## src/rtl/iqmap_pkg.sv

```systemverilog
// rtl/iqmap_pkg.sv - mode encodings, symbol sizes, Gray level tables and scaling constants for iqmap_multi
package iqmap_pkg;

  typedef enum logic [1:0] {
    MODE_QPSK  = 2'd0,
    MODE_16QAM = 2'd1,
    MODE_64QAM = 2'd2,
    MODE_RSVD  = 2'd3
  } mode_e;

  // Signed constellation level, range -7..+7
  typedef logic signed [3:0] level_t;

  localparam int MAX_BPS = 6;

  // Normalisation constants 1/sqrt(2), 1/sqrt(10), 1/sqrt(42) in Q1.15
  localparam int NORM_FRAC = 15;
  localparam logic [15:0] NORM_QPSK_Q15  = 16'd23170;
  localparam logic [15:0] NORM_16QAM_Q15 = 16'd10362;
  localparam logic [15:0] NORM_64QAM_Q15 = 16'd5056;

  // Reserved mode falls back to QPSK sizing
  function automatic logic [2:0] bits_per_symbol(mode_e m);
    case (m)
      MODE_16QAM: return 3'd4;
      MODE_64QAM: return 3'd6;
      default:    return 3'd2;
    endcase
  endfunction

  function automatic level_t gray1(logic b);
    return b ? -4'sd1 : 4'sd1;
  endfunction

  function automatic level_t gray2(logic [1:0] b);
    case (b)
      2'b00:   return 4'sd3;
      2'b01:   return 4'sd1;
      2'b11:   return -4'sd1;
      default: return -4'sd3;
    endcase
  endfunction

  function automatic level_t gray3(logic [2:0] b);
    case (b)
      3'b000:  return 4'sd7;
      3'b001:  return 4'sd5;
      3'b011:  return 4'sd3;
      3'b010:  return 4'sd1;
      3'b110:  return -4'sd1;
      3'b111:  return -4'sd3;
      3'b101:  return -4'sd5;
      default: return -4'sd7;
    endcase
  endfunction

  // Left shift that turns a level into an IQ_W-bit sample; 7 << shift still fits
  function automatic int scale_shift(int iq_w);
    return iq_w - 4;
  endfunction

  function automatic logic [15:0] norm_q15(mode_e m);
    case (m)
      MODE_16QAM: return NORM_16QAM_Q15;
      MODE_64QAM: return NORM_64QAM_Q15;
      default:    return NORM_QPSK_Q15;
    endcase
  endfunction

endpackage

```

## src/rtl/iqmap_gray_lut.sv

```systemverilog
// rtl/iqmap_gray_lut.sv - combinational (mode, head symbol bits) to Gray I/Q levels
module iqmap_gray_lut
  import iqmap_pkg::*;
(
  input  mode_e      mode,
  input  logic [5:0] sym,
  output level_t     i_lvl,
  output level_t     q_lvl
);

  // sym[5] is b0 (first transmitted); even bits feed I, odd bits feed Q
  always_comb begin
    i_lvl = '0;
    q_lvl = '0;
    case (mode)
      MODE_16QAM: begin
        i_lvl = gray2({sym[5], sym[3]});
        q_lvl = gray2({sym[4], sym[2]});
      end
      MODE_64QAM: begin
        i_lvl = gray3({sym[5], sym[3], sym[1]});
        q_lvl = gray3({sym[4], sym[2], sym[0]});
      end
      default: begin
        i_lvl = gray1(sym[5]);
        q_lvl = gray1(sym[4]);
      end
    endcase
  end

endmodule

```

## src/rtl/iqmap_multi.sv

```systemverilog
// rtl/iqmap_multi.sv - word-to-symbol serialiser and QPSK/16QAM/64QAM Gray mapper; IQMAP_NORM_EN selects normalised levels
module iqmap_multi
  import iqmap_pkg::*;
#(
  parameter int WORD_W = 128,
  parameter int IQ_W   = 8,
  parameter int BUF_W  = WORD_W + 5
) (
  input  logic                   CLK,
  input  logic                   RST,
  input  logic [WORD_W-1:0]      reader_data,
  input  logic                   valid_i,
  output logic                   ce,
  input  logic [1:0]             mode_i,
  input  logic                   flush_i,
  output logic signed [IQ_W-1:0] i_o,
  output logic signed [IQ_W-1:0] q_o,
  output logic                   valid_o,
  input  logic                   ready_i,
  output logic                   busy
);

  localparam int FILL_W = $clog2(BUF_W + 1);

  // Accumulator is MSB-aligned: the next symbol always sits at the top bits,
  // and every bit below the fill level is kept at zero so a new word can be ORed in.
  logic [BUF_W-1:0]  acc;
  logic [BUF_W-1:0]  acc_next;
  logic [FILL_W-1:0] fill;
  logic [FILL_W-1:0] fill_next;
  logic [FILL_W-1:0] fill_rem;
  logic [FILL_W-1:0] bps_w;
  mode_e             mode_q;
  logic              pop;
  logic              accept;
  logic              can_take;
  level_t            i_lvl;
  level_t            q_lvl;

  assign bps_w    = FILL_W'(bits_per_symbol(mode_q));
  assign pop      = (fill >= bps_w) && can_take;
  assign fill_rem = pop ? (fill - bps_w) : fill;
  assign ce       = !flush_i && (fill_rem < bps_w);
  assign accept   = valid_i && ce;

  iqmap_gray_lut u_lut (
    .mode  (mode_q),
    .sym   (acc[BUF_W-1 -: MAX_BPS]),
    .i_lvl (i_lvl),
    .q_lvl (q_lvl)
  );

  // Next accumulator/fill: consume the head symbol, append the word below the residual, or flush
  always_comb begin
    acc_next  = pop ? (acc << bps_w) : acc;
    fill_next = fill_rem;
    if (accept) begin
      acc_next  = acc_next | ({reader_data, {(BUF_W - WORD_W){1'b0}}} >> fill_rem);
      fill_next = fill_rem + FILL_W'(WORD_W);
    end
    if (flush_i) begin
      acc_next  = '0;
      fill_next = '0;
    end
  end

  // Accumulator, fill count and mode latch; mode only changes when a word lands in an empty buffer
  always_ff @(posedge CLK) begin
    if (RST) begin
      acc    <= '0;
      fill   <= '0;
      mode_q <= MODE_QPSK;
    end else begin
      acc  <= acc_next;
      fill <= fill_next;
      if (accept && (fill == '0)) begin
        mode_q <= mode_e'(mode_i);
      end
    end
  end

`ifdef IQMAP_NORM_EN
  // Normalised build: levels are registered once, scaled, then held in a
  // 2-entry skid whose head drives the outputs. Requires IQ_W <= 15.
  localparam int NORM_SH = NORM_FRAC - (IQ_W - 1);
  localparam int SAT_MAX = (1 << (IQ_W - 1)) - 1;

  logic                   s1_valid;
  level_t                 s1_i;
  level_t                 s1_q;
  mode_e                  s1_mode;
  logic signed [IQ_W-1:0] fifo_i [2];
  logic signed [IQ_W-1:0] fifo_q [2];
  logic                   rd_ptr;
  logic                   wr_ptr;
  logic [1:0]             count;
  logic                   out_take;
  logic signed [IQ_W-1:0] i_norm;
  logic signed [IQ_W-1:0] q_norm;

  // Round half away from zero on the magnitude, then saturate symmetrically
  function automatic logic signed [IQ_W-1:0] normalize(level_t lvl, mode_e m);
    int prod;
    int mag;
    int rnd;
    prod = int'(lvl) * int'(norm_q15(m));
    mag  = (prod < 0) ? -prod : prod;
    rnd  = (mag + (1 << (NORM_SH - 1))) >>> NORM_SH;
    if (rnd > SAT_MAX) rnd = SAT_MAX;
    return IQ_W'((prod < 0) ? -rnd : rnd);
  endfunction

  assign i_norm   = normalize(s1_i, s1_mode);
  assign q_norm   = normalize(s1_q, s1_mode);
  assign valid_o  = (count != 2'd0);
  assign i_o      = fifo_i[rd_ptr];
  assign q_o      = fifo_q[rd_ptr];
  assign out_take = valid_o && ready_i;
  // A pop is allowed only if the symbol in flight plus the new one still fit in the skid
  assign can_take = (int'(count) + int'(s1_valid) - int'(out_take)) < 2;
  assign busy     = (fill != '0) || s1_valid || valid_o;

  // Normalisation register and skid buffer
  always_ff @(posedge CLK) begin
    if (RST) begin
      s1_valid  <= 1'b0;
      s1_i      <= '0;
      s1_q      <= '0;
      s1_mode   <= MODE_QPSK;
      fifo_i[0] <= '0;
      fifo_i[1] <= '0;
      fifo_q[0] <= '0;
      fifo_q[1] <= '0;
      rd_ptr    <= 1'b0;
      wr_ptr    <= 1'b0;
      count     <= 2'd0;
    end else begin
      s1_valid <= pop;
      if (pop) begin
        s1_i    <= i_lvl;
        s1_q    <= q_lvl;
        s1_mode <= mode_q;
      end
      if (s1_valid) begin
        fifo_i[wr_ptr] <= i_norm;
        fifo_q[wr_ptr] <= q_norm;
        wr_ptr         <= ~wr_ptr;
      end
      if (out_take) begin
        rd_ptr <= ~rd_ptr;
      end
      count <= count + {1'b0, s1_valid} - {1'b0, out_take};
    end
  end
`else
  localparam int SHIFT = scale_shift(IQ_W);

  logic signed [IQ_W-1:0] i_scaled;
  logic signed [IQ_W-1:0] q_scaled;

  assign i_scaled = {{(IQ_W - 4){i_lvl[3]}}, i_lvl} << SHIFT;
  assign q_scaled = {{(IQ_W - 4){q_lvl[3]}}, q_lvl} << SHIFT;
  assign can_take = !valid_o || ready_i;
  assign busy     = (fill != '0) || valid_o;

  // Output register: load on pop, hold while stalled, drop valid when drained
  always_ff @(posedge CLK) begin
    if (RST) begin
      i_o     <= '0;
      q_o     <= '0;
      valid_o <= 1'b0;
    end else if (pop) begin
      i_o     <= i_scaled;
      q_o     <= q_scaled;
      valid_o <= 1'b1;
    end else if (ready_i) begin
      valid_o <= 1'b0;
    end
  end
`endif

endmodule

```

## config.mk

```make
export PLATFORM = asap7
export DESIGN_NAME = iqmap_multi
export DESIGN_NICKNAME = d
export VERILOG_FILES = /design/src/rtl/iqmap_pkg.sv /design/src/rtl/iqmap_gray_lut.sv /design/src/rtl/iqmap_multi.sv
export SDC_FILE = /design/constraint.sdc
export NUM_CORES = 1
export LEC_CHECK = 0
export ABC_CLOCK_PERIOD_IN_PS = 1680
export CORE_UTILIZATION = 70
export CORNER = TC
export CTS_CLUSTER_DIAMETER = 8
export DETAILED_ROUTE_END_ITERATION = 10
export DONT_BUFFER_PORTS = 1
export GPL_ROUTABILITY_DRIVEN = 0
export PLACE_DENSITY = 0.89
export SYNTH_ARGS = -nofsm -noshare
export SYNTH_HDL_FRONTEND = slang
export SYNTH_SLANG_ARGS = --single-unit
```

## constraint.sdc

```tcl
# times in ps, capacitances in fF
create_clock -name CLK -period 1680 [get_ports CLK]
set_clock_uncertainty 10 [all_clocks]
set_input_delay 168 -clock CLK [delete_from_list [all_inputs] [get_ports CLK]]
set_output_delay 168 -clock CLK [all_outputs]
set_load 2 [all_outputs]
```

==> results of run 1 <==
## through the flow
| step | setup WS (ps) | util [%] | instance area (µm²) | hold slack (ps) | cells |
|---|---|---|---|---|---|
| global route | 434 | 68.4 | 259 | 57.9 | 2370 |
| detailed placement | 566 | 66.9 | 254 | 61.4 | 2337 |
| floorplan | 973 | - | 268 | 55.4 | 2447 |
| global placement | 589 | 66.9 | 254 | 60.1 | 2337 |
| CTS | 514 | 68.3 | 259 | 60.0 | 2369 |
| finish | 449 | 68.4 | 259 | 62.2 | 2370 |
## cells by family after synthesis
family | Yosys count
simple gates | 782
xor+xnor | 8
flops | 150
buf+inv | 371
compound gates | 1127
fa+ha+maj | 1
other cells | 1
## worst paths after layout
path,slack [ps],from,end,cells after the start
setup / recovery,449,mode_q[1]$_SDFFE_PP0P_,acc[50]$_SDFF_PP0_,17
hold / removal,62,RST,mode_q[1]$_SDFFE_PP0P_,1
setup reg to reg,449,mode_q[1]$_SDFFE_PP0P_,acc[50]$_SDFF_PP0_,17
hold reg to reg,65,acc[6]$_SDFF_PP0_,acc[6]$_SDFF_PP0_,2
## synthesized netlist by cell type, drive strengths merged (19+ instances only)
cell type	instances
OA211	332
BUF	276
AND2	272
AO21	257
OA21	230
OR3	196
DFFHQN	150
AND3	118
INV	95
OR2	88
NAND2	80
AOI21	73
AO221	55
AOI211	38
OA22	36
AO32	32
OAI21	28
OA33	21
NOR2	19
## metal layers
metal	share of wire [%]	GRT usage [%]
M7	0	0
M6	0.083	0
M5	2.6	3.14
M4	23	9.15
M3	46	33.9
M2	28	41.6
## area by class of cell
cell class	instances	share of cell area, %
inverter	95	1.62
timing repair buffer	23	1.07
clock inverter	4	0.124
clock buffer	28	1.91
tap	144	1.62
multi-input combinational	1918	76.6
tie	8	0.135
sequential	150	16.9
## flip-flops by register name, summed over array words and instances (netlist names)
signal   count
valid_o      1
i_o          4
acc        133
fill         7
mode_q       2
q_o          3
==> impl_metrics.csv, run 1 <==
group,metric,value,unit
clock_tree,cts_buffer_depth,2,
routing,dr.pass1.iters,4,
global_routing,grt_pass1_vias,20200,
worst_setup_path,path_buf_inv,5,
logic_synthesis,synthArstFlopShare,0,%
worst_setup_path,crit_top_cell,"NAND2x1",
logic_synthesis,synth-simple-area-share,25.8,%
clock_tree,root_buffer,"BUFx4",
routing,vias_per_cell,10.2,
floorplan,die_area,464,µm²
routing,ant_nets,0,
routing,drc_errors,0,
global_routing,grtUsageTotal,17.9,%
timing,worst_pin_slew,434,ps
timing,period_minus_slack,1231,ps
logic_synthesis,yosys.area_share.xor_xnor,0.485,%
worst_setup_path,crit_chain,"INVx2, NAND2x1, NAND2x1, BUFx3, INVx1, FAx1, OAI21x1, AO21x2, BUFx3, NAND2x1, BUFx6f, NAND2x1, OA33x2, OA211x2, AO32x1, AO21x1, OA211x2",
logic_synthesis,synth_comb_area_leader,"compound AO/OA/AOI/OAI gates",
clock_tree,postCtsSetupBuffers,0,
layout,diodes,0,
place,portBuffers,0,
clock_tree,clkTransAtPathRegs,15,ps
worst_setup_path,path_delay_family,"simple AND/OR/NAND/NOR gates",
job,cap_violations,0,
timing,slew_headroom,-35.7,%
clock_tree,h-tree-depth,4,
layout,mostFrequentLayoutCells,"OA211x2, AND2x2, AO21x1, OA21x2, OR3x1",
routing,post_drt_wl_per_cell,3.03,µm
timing,setup_viol,0,
timing,hold_violations,0,
routing,drt_wl_total,7190,µm
global_routing,grt_overflow,0,
routing,drtIter0Drc,1194,
timing,max_freq,812,MHz
worst_setup_path,cp.required,1747,ps
outcome,status,"complete, but fails checks",
logic_synthesis,avgSynthCellArea,0.110,µm²
floorplan,ios,154,
routing,wl_m2,2050,µm
logic_synthesis,synth-adder-area-share,0.0763,%
logic_synthesis,synth_top_area_share,16.3,%
clock_tree,cts_tree,"done",
logic_synthesis,synth_compound_area_share,47.9,%
clock_tree,cts_sinks,150,
logic_synthesis,syn_area,268,µm²
logic_synthesis,synth-main-ff-cell,"DFFHQNx1",
logic_synthesis,yosys_warnings,1,
timing,fin_tns_setup,0,ps
layout,fin_nets,2349,
routing,wl_m4,1620,µm
logic_synthesis,synth_largest_area_cell,"DFFHQNx1",
routing,wl_m3,3330,µm
clock_tree,cts_inserted_buffers,17,
clock_tree,cts_resized,0,
logic_synthesis,synth-seq-cells,150,
floorplan,start_util,70.6,%
clock_tree,insertion_delay,89,ps
logic_synthesis,synth_cells,2440,
timing,rsz0062_at_grt,"no",
logic_synthesis,synth.area.top_cells,"DFFHQNx1, OA211x2, AND2x2",
layout,seqCellArea,43.8,µm²
logic_synthesis,synth_seq_area_share,16.3,%
worst_setup_path,cp_slowest_cell,"DFFHQNx2",
worst_setup_path,worstSetupPathType,"register to register",
clock_tree,cts-hold-fix-buffers,0,
layout,final.fill_count,1868,
floorplan,die_w,21.5,µm
routing,vias,24200,
floorplan,core,379,µm²
outcome,violations,"slew limit",
layout,layout_commonest_cell,"OA211x2",
timing,slew_viol_final,108,
timing,finalCritPeriodShare,73.3,%
worst_setup_path,arrival,1298,ps
global_routing,grt_max_degree,176,
floorplan,die_y,21.5,µm
global_routing,grt_pass1_wl,10700,µm
worst_setup_path,crit_path_start_kind,"register",
place,place_hpwl,4960,µm
worst_setup_path,endpoint_kind,"register",
min_path,hp-class,"input pin to register",
worst_setup_path,cp_max_fo,125,
layout,area_growth,-3.08,%
floorplan,row_count,72,
layout,drive_gt1_share,47.9,%
layout,multi_input_area,199,µm²
logic_synthesis,ys_types,43,
worst_setup_path,cp_slowest_stage_delay,125,ps
Power of run 1 is not shown: default switching activity piles up to over one toggle a cycle in this logic, so the estimate is an artifact.
==> run 2: changes to the inputs <==
--- a/config.mk
+++ b/config.mk
@@ -5,14 +5,15 @@
 export SDC_FILE = /design/constraint.sdc
 export NUM_CORES = 1
 export LEC_CHECK = 0
-export ABC_CLOCK_PERIOD_IN_PS = 1680
-export CORE_UTILIZATION = 70
+export ABC_AREA = 1
+export ABC_CLOCK_PERIOD_IN_PS = 1130
+export CORE_UTILIZATION = 59
 export CORNER = TC
 export CTS_CLUSTER_DIAMETER = 8
 export DETAILED_ROUTE_END_ITERATION = 10
 export DONT_BUFFER_PORTS = 1
 export GPL_ROUTABILITY_DRIVEN = 0
-export PLACE_DENSITY = 0.89
+export PLACE_DENSITY = 0.8
 export SYNTH_ARGS = -nofsm -noshare
 export SYNTH_HDL_FRONTEND = slang
 export SYNTH_SLANG_ARGS = --single-unit
==> constraint.sdc (replaced) <==
# times in ps, capacitances in fF
create_clock -name CLK -period 1130 [get_ports CLK]
set_clock_uncertainty 10 [all_clocks]
set_input_delay 113 -clock CLK [delete_from_list [all_inputs] [get_ports CLK]]
set_output_delay 113 -clock CLK [all_outputs]
set_load 2 [all_outputs]
==> run 2 against run 1 <==
Against the previous run:
- the flow still finishes with violations (slew limit)
- first-iteration DRC count decreased by 54%
- die area increased by 16%
- synthesized cell count increased by 1.3%
- area after synthesis decreased by 1.0%
- global-route usage decreased by 2.9 points
- non-clock buffer count increased by 4
- register-to-register slack got worse by 200 ps
- cell area increased by 0.57%
- flip-flop and latch count unchanged
- worst hold slack got worse by 55 ps
- clock-buffer cell count decreased by 2
- critical path depth unchanged
- critical path type unchanged
- largest cell class unchanged
==> impl_metrics.csv, run 2 <==
group,metric,value,unit
clock_tree,cts_sinks,150,
min_path,hold_path_startpoint,"RST",
floorplan,core,445,µm²
worst_setup_path,cp.required,1195,ps
timing,fin_tns_setup,0,ps
timing,slew_headroom,-8.59,%
layout,regMostFlops,"acc",
worst_setup_path,rrSetupSlack,248,ps
logic_synthesis,synth-adder-area-share,0.0771,%
global_routing,grt_overflow,0,
floorplan,die_w,23.2,µm
logic_synthesis,synth-main-ff-cell,"DFFHQNx1",
logic_synthesis,synth.area.top_cells,"AOI21x1, DFFHQNx1, AO21x1",
layout,diodes,0,
worst_setup_path,arrival,947,ps
layout,final_area,261,µm²
logic_synthesis,syn_area,265,µm²
logic_synthesis,synth_seq_area_share,16.5,%
worst_setup_path,crit_path_start_kind,"register",
min_path,hold_depth,1,
routing,drc_errors,0,
clock_tree,insertion_delay,89,ps
logic_synthesis,yosysMostFrequentCell,"AOI21x1",
timing,worst_pin_slew,348,ps
worst_setup_path,r2r-end,"acc[1]$_SDFF_PP0_",
outcome,violations,"slew limit",
logic_synthesis,ys_top_cells_by_count,"AOI21x1, AO21x1, NAND2x1",
routing,drt_wl_total,6760,µm
logic_synthesis,synth-seq-cells,150,
routing,post_drt_wl_per_cell,2.73,µm
worst_setup_path,crit_top_cell,"OAI21x1",
job,cap_violations,0,
routing,vias,21900,
floorplan,row_count,78,
clock_tree,root_buffer,"BUFx4",
routing,wl_m2,2180,µm
timing,period_minus_slack,882,ps
timing,rsz0062_at_grt,"no",
timing,finalCritPeriodShare,78.0,%
place,portBuffers,0,
global_routing,grt_max_degree,133,
clock_tree,cts_buffer_depth,2,
global_routing,grtUsageTotal,15.0,%
global_routing,grt_pass1_vias,19000,
logic_synthesis,avgSynthCellArea,0.107,µm²
logic_synthesis,yosys.area_share.xor_xnor,0.485,%
logic_synthesis,synth_comb_area_leader,"compound AO/OA/AOI/OAI gates",
routing,wl_m4,1360,µm
worst_setup_path,worstSetupPathType,"register to register",
worst_setup_path,crit_chain,"INVx1, NOR2x1, NOR2x1, FAx1, NAND3x1, OAI21x1, BUFx6f, NAND2x1, OAI21x1, BUFx6f, AOI21x1, OAI21x1, AOI21x1, OAI21x1, AOI21x1, OAI21x1, AOI21x1",
layout,mostFrequentLayoutCells,"AOI21x1, AO21x1, NAND2x1, OAI21x1, INVx1",
place,place_area,256,µm²
floorplan,ios,154,
logic_synthesis,synth-simple-area-share,22.5,%
worst_setup_path,path_delay_family,"compound AO/OA/AOI/OAI gates",
logic_synthesis,synth_compound_area_share,50.3,%
timing,hold_violations,0,
logic_synthesis,synth_top_area_share,17.3,%
timing,setup_viol,0,
logic_synthesis,ys_types,34,
layout,layout_commonest_cell,"AOI21x1",
layout,fin_nets,2439,
layout,largest_register_ffs,133,
logic_synthesis,synthArstFlopShare,0,%
outcome,status,"complete, but fails checks",
min_path,hp-class,"input pin to register",
logic_synthesis,synth_largest_area_cell,"AOI21x1",
worst_setup_path,endpoint_kind,"register",
floorplan,die_area,537,µm²
global_routing,grt_pass1_wl,10300,µm
floorplan,start_util,59.5,%
layout,area_growth,-1.52,%
clock_tree,cts_inserted_buffers,17,
floorplan,die_y,23.2,µm
logic_synthesis,yosys_warnings,1,
clock_tree,postCtsSetupBuffers,0,
routing,vias_per_cell,8.86,
timing,slew_viol_final,76,
worst_setup_path,rr_worst_depth,17,
clock_tree,clkTransAtPathRegs,15,ps
worst_setup_path,path_buf_inv,3,
logic_synthesis,synth_cells,2471,
worst_setup_path,timing.rr.start,"mode_q[0]$_SDFFE_PP0P_",
routing,drtIter0Drc,550,
clock_tree,cts-hold-fix-buffers,0,
worst_setup_path,cp_max_fo,132,
routing,wl_m3,3060,µm
clock_tree,cts_tree,"done",
clock_tree,h-tree-depth,4,
clock_tree,cts_resized,0,
worst_setup_path,cp_slowest_cell,"NOR2x1",
timing,max_freq,1130,MHz
min_path,min_to,"mode_q[0]$_SDFFE_PP0P_",
layout,drive_gt1_share,12.6,%
place,place_hpwl,5020,µm
worst_setup_path,cp_slowest_stage_delay,117,ps
layout,largestRegisters,"acc: 133 flops, fill: 7 flops, i_o: 4 flops",
routing,ant_nets,0,
routing,dr.pass1.iters,4,
[run 2: cell types whose count changed after synthesis, moves of 117 or more]
cell / change
NAND2x1: +217
NOR2x1: +150
OA21x2: -143
OAI21x1: +215
OA211x2: -261
AOI21x1: +319
OR3x1: -155
AND2x2: -216
AO21x1: +117
[run 2: area by class of cell]
cell class                      instances  area (µm²)
Tap cell                              156        4.55
Multi-Input combinational cell       1887         194
Inverter                              212        9.51
Sequential cell                       150        43.7
Fill cell                            2379         184
Clock inverter                          5       0.394
Timing Repair Buffer                   27        3.12
Tie cell                                8       0.350
Clock buffer                           26        4.68
[run 2: metrics by stage]
stage / instances / worst slack, ps / util [%] / hold slack (ps)
after floorplan: 2478 / 555 / - / 54.2
after CTS: 2471 / 307 / 58.6 / 4.66
after global routing: 2471 / 232 / 58.6 / 0.928
after detailed placement: 2440 / 320 / 57.5 / 57.2
after global placement: 2440 / 328 / 57.5 / 56.4
final: 2471 / 248 / 58.6 / 7.58
[run 2: worst reg2reg max path: cells and delay by family, from the launching register on]
family | cells | stage delay, ps
compound gates | 9 | 346
fa+ha+maj | 1 | 47
buf+inv | 3 | 154
flops | 1 | 55
simple gates | 4 | 257
[run 2: worst max path at each step]
stage,from,end,cells after the start
2_1_floorplan,mode_q[0]$_SDFFE_PP0P_,acc[65]$_SDFF_PP0_,20
3_3_place_gp,mode_q[0]$_SDFFE_PP0P_,acc[112]$_SDFF_PP0_,16
3_5_place_dp,mode_q[0]$_SDFFE_PP0P_,acc[1]$_SDFF_PP0_,17
4_1_cts,mode_q[0]$_SDFFE_PP0P_,acc[1]$_SDFF_PP0_,17
5_1_grt,mode_q[0]$_SDFFE_PP0P_,acc[1]$_SDFF_PP0_,17
6_report,mode_q[0]$_SDFFE_PP0P_,acc[1]$_SDFF_PP0_,17
[run 2: layer usage]
metal,up-vias,global-route usage (%),part of all wire [%]
M4,153,8.06,20
M5,0,2.77,2.4
M2,11600,35.1,32
M6,0,0,0
M1,8139,-,-
M7,-,0,0
M3,1986,27.9,45
[run 2: cells by family after synthesis]
family | Yosys count
fa+ha+maj | 1
simple gates | 645
compound gates | 1233
other cells | 1
buf+inv | 433
xor+xnor | 8
flops | 150
Power of run 2 is left out for the same reason.
==> run 3: changes to the inputs <==
--- a/config.mk
+++ b/config.mk
@@ -5,8 +5,8 @@
 export SDC_FILE = /design/constraint.sdc
 export NUM_CORES = 1
 export LEC_CHECK = 0
-export ABC_AREA = 1
-export ABC_CLOCK_PERIOD_IN_PS = 1130
+export ABC_AREA = 0
+export ABC_CLOCK_PERIOD_IN_PS = 810
 export CORE_UTILIZATION = 59
 export CORNER = TC
 export CTS_CLUSTER_DIAMETER = 8
==> constraint.sdc (replaced) <==
# times in ps, capacitances in fF
create_clock -name CLK -period 810 [get_ports CLK]
set_clock_uncertainty 10 [all_clocks]
set_input_delay 81 -clock CLK [delete_from_list [all_inputs] [get_ports CLK]]
set_output_delay 81 -clock CLK [all_outputs]
set_load 2 [all_outputs]
==> run 3 against run 2 <==
Against the previous run:
- the flow still finishes with violations (slew limit)
- critical endpoint is now acc[65]$_SDFF_PP0_
- clock-buffer cell count grew 4
- flip-flop and latch count is the same
- global-route usage grew 0.59 points
- utilization shrank 0.41 points
- non-clock buffer count up 9
- fmax is 29% higher
- setup slack got worse by 120 ps
- die area rose by 0.95%
==> impl_metrics.csv, run 3 (synthesized netlist as in run 1, its figures left out) <==
group,metric,value,unit
timing,max_freq,1460,MHz
routing,drc_errors,0,
floorplan,ios,154,
clock_tree,cts_sinks,150,
floorplan,die_y,23.3,µm
routing,ant_nets,0,
timing,slew_viol_final,57,
global_routing,grtUsageTotal,15.6,%
global_routing,globalRoutem2Util,36.6,%
timing,finalCritPeriodShare,84.6,%
worst_setup_path,cp_max_fo,113,
layout,layout_commonest_cell,"OA211x2",
layout,drive_gt1_share,48.2,%
layout,diodes,0,
routing,dr.pass1.iters,5,
job,cap_violations,0,
worst_setup_path,cp.required,872,ps
clock_tree,cts_tree,"done",
clock_tree,cts_buffer_depth,2,
min_path,hp-class,"input pin to register",
timing,slew_headroom,-9.00,%
clock_tree,cts_resized,0,
outcome,status,"complete, but fails checks",
floorplan,row_count,78,
layout,largestRegisters,"acc: 133 flops, fill: 7 flops, i_o: 4 flops",
floorplan,core,447,µm²
global_routing,grt.m4_usage,7.79,%
worst_setup_path,crit_path_start_kind,"register",
layout,largest_register_ffs,133,
floorplan,die_area,543,µm²
routing,vias,23900,
timing,period_minus_slack,685,ps
layout,final_area,260,µm²
routing,drt_wl_total,7330,µm
routing,drtIter0Drc,1064,
timing,fin_hold_ws,12.3,ps
floorplan,die_w,23.3,µm
worst_setup_path,endpoint_kind,"register",
outcome,violations,"slew limit",
global_routing,use_m3,29.1,%
worst_setup_path,arrival,747,ps
worst_setup_path,worstSetupPathType,"register to register",
layout,area_growth,-2.71,%
layout,seqCellArea,43.8,µm²
place,place_area,255,µm²
layout,post-route-util,58.2,%
place,place_hpwl,5220,µm
layout,fin_nets,2362,
routing,post_drt_wl_per_cell,3.06,µm
global_routing,grt_pass1_wl,10900,µm
clock_tree,clkTransAtPathRegs,16,ps
layout,multi_input_area,199,µm²
clock_tree,cts_inserted_buffers,17,
timing,setup_viol,0,
layout,final.fill_count,2296,
layout,regMostFlops,"acc",
timing,rsz0062_at_grt,"no",
global_routing,grt_max_degree,174,
global_routing,grt_pass1_vias,19800,
floorplan,start_util,59.9,%
timing,worst_pin_slew,349,ps
timing,fin_tns_setup,0,ps
timing,hold_violations,0,
global_routing,grt_overflow,0,
layout,mostFrequentLayoutCells,"OA211x2, AND2x2, AO21x1, OA21x2, OR3x1",
routing,vias_per_cell,9.98,
global_routing,global_route.peak_usage_layer,"M2",
clock_tree,root_buffer,"BUFx4",
place,portBuffers,0,
clock_tree,insertion_delay,88,ps
clock_tree,h-tree-depth,4,
[run 3: cell types whose count changed in the layout (fill, tap and decap cells not counted), sizes merged, moves of 46 or more]
| cell | change |
|---|---|
| OR2 | +88 |
| OA21 | +143 |
| NAND2 | -219 |
| NOR2 | -151 |
| AOI21 | -319 |
| OAI21 | -215 |
| OA211 | +261 |
| AND2 | +216 |
| INV | -120 |
| OR3 | +155 |
| AO221 | +53 |
| AO21 | -117 |
| AOI22 | -46 |
| AND3 | +81 |
[run 3: per-layer routing]
metal / wire [µm] / part of all wire (%) / vias to the layer above
M1: - / - / 8651
M2: 2250 / 31 / 12400
M3: 3330 / 45 / 2613
M4: 1520 / 21 / 233
M5: 216 / 2.9 / 4
M6: 3 / 0.041 / 0
M7: 0 / 0 / -
[run 3: path summary, 6_finish.rpt]
check,end,startpoint,slack [ps],cells past startpoint
max reg2reg,acc[65]$_SDFF_PP0_,mode_q[0]$_SDFFE_PP0P_,125,14
min reg2reg,acc[30]$_SDFF_PP0_,acc[30]$_SDFF_PP0_,65,2
max,acc[65]$_SDFF_PP0_,mode_q[0]$_SDFFE_PP0P_,125,14
min,acc[54]$_SDFF_PP0_,flush_i,12,2
[run 3: cell type report]
cell class | instances | share of cell area, %
flip-flops and latches | 150 | 16.8
inverters | 95 | 1.61
well taps | 156 | 1.75
repair buffers | 36 | 1.47
clock buffers | 30 | 1.81
clock inverters | 2 | 0.0560
multi-input cells | 1918 | 76.3
tie cells | 8 | 0.134
[run 3: critical path, cell delays in order, from the launching register on]
cell      delay, ps
DFFHQNx3         80
INVx3            15
NAND2x1          19
NAND2x1          22
INVx1            14
FAx1             27
INVx1            20
OR4x2            51
OR2x2            37
XNOR2x1          48
AND3x2           45
AND5x2           66
AND2x4           96
AND4x1           59
OA21x2           23
[run 3: repair_timing]
action                                 in CTS  in global routing
setup buffers                               0                  0
hold buffers                                2                  3
endpoints found under the hold margin       3                  3
[run 3: stage by stage]
stage                     worst slack (ps)  cells
final                                  125   2395
after global routing                   121   2395
after CTS                              139   2392
after detailed placement               146   2358
after global placement                 148   2358
after floorplan                        135   2447
Power of run 3 is left out for the same reason.
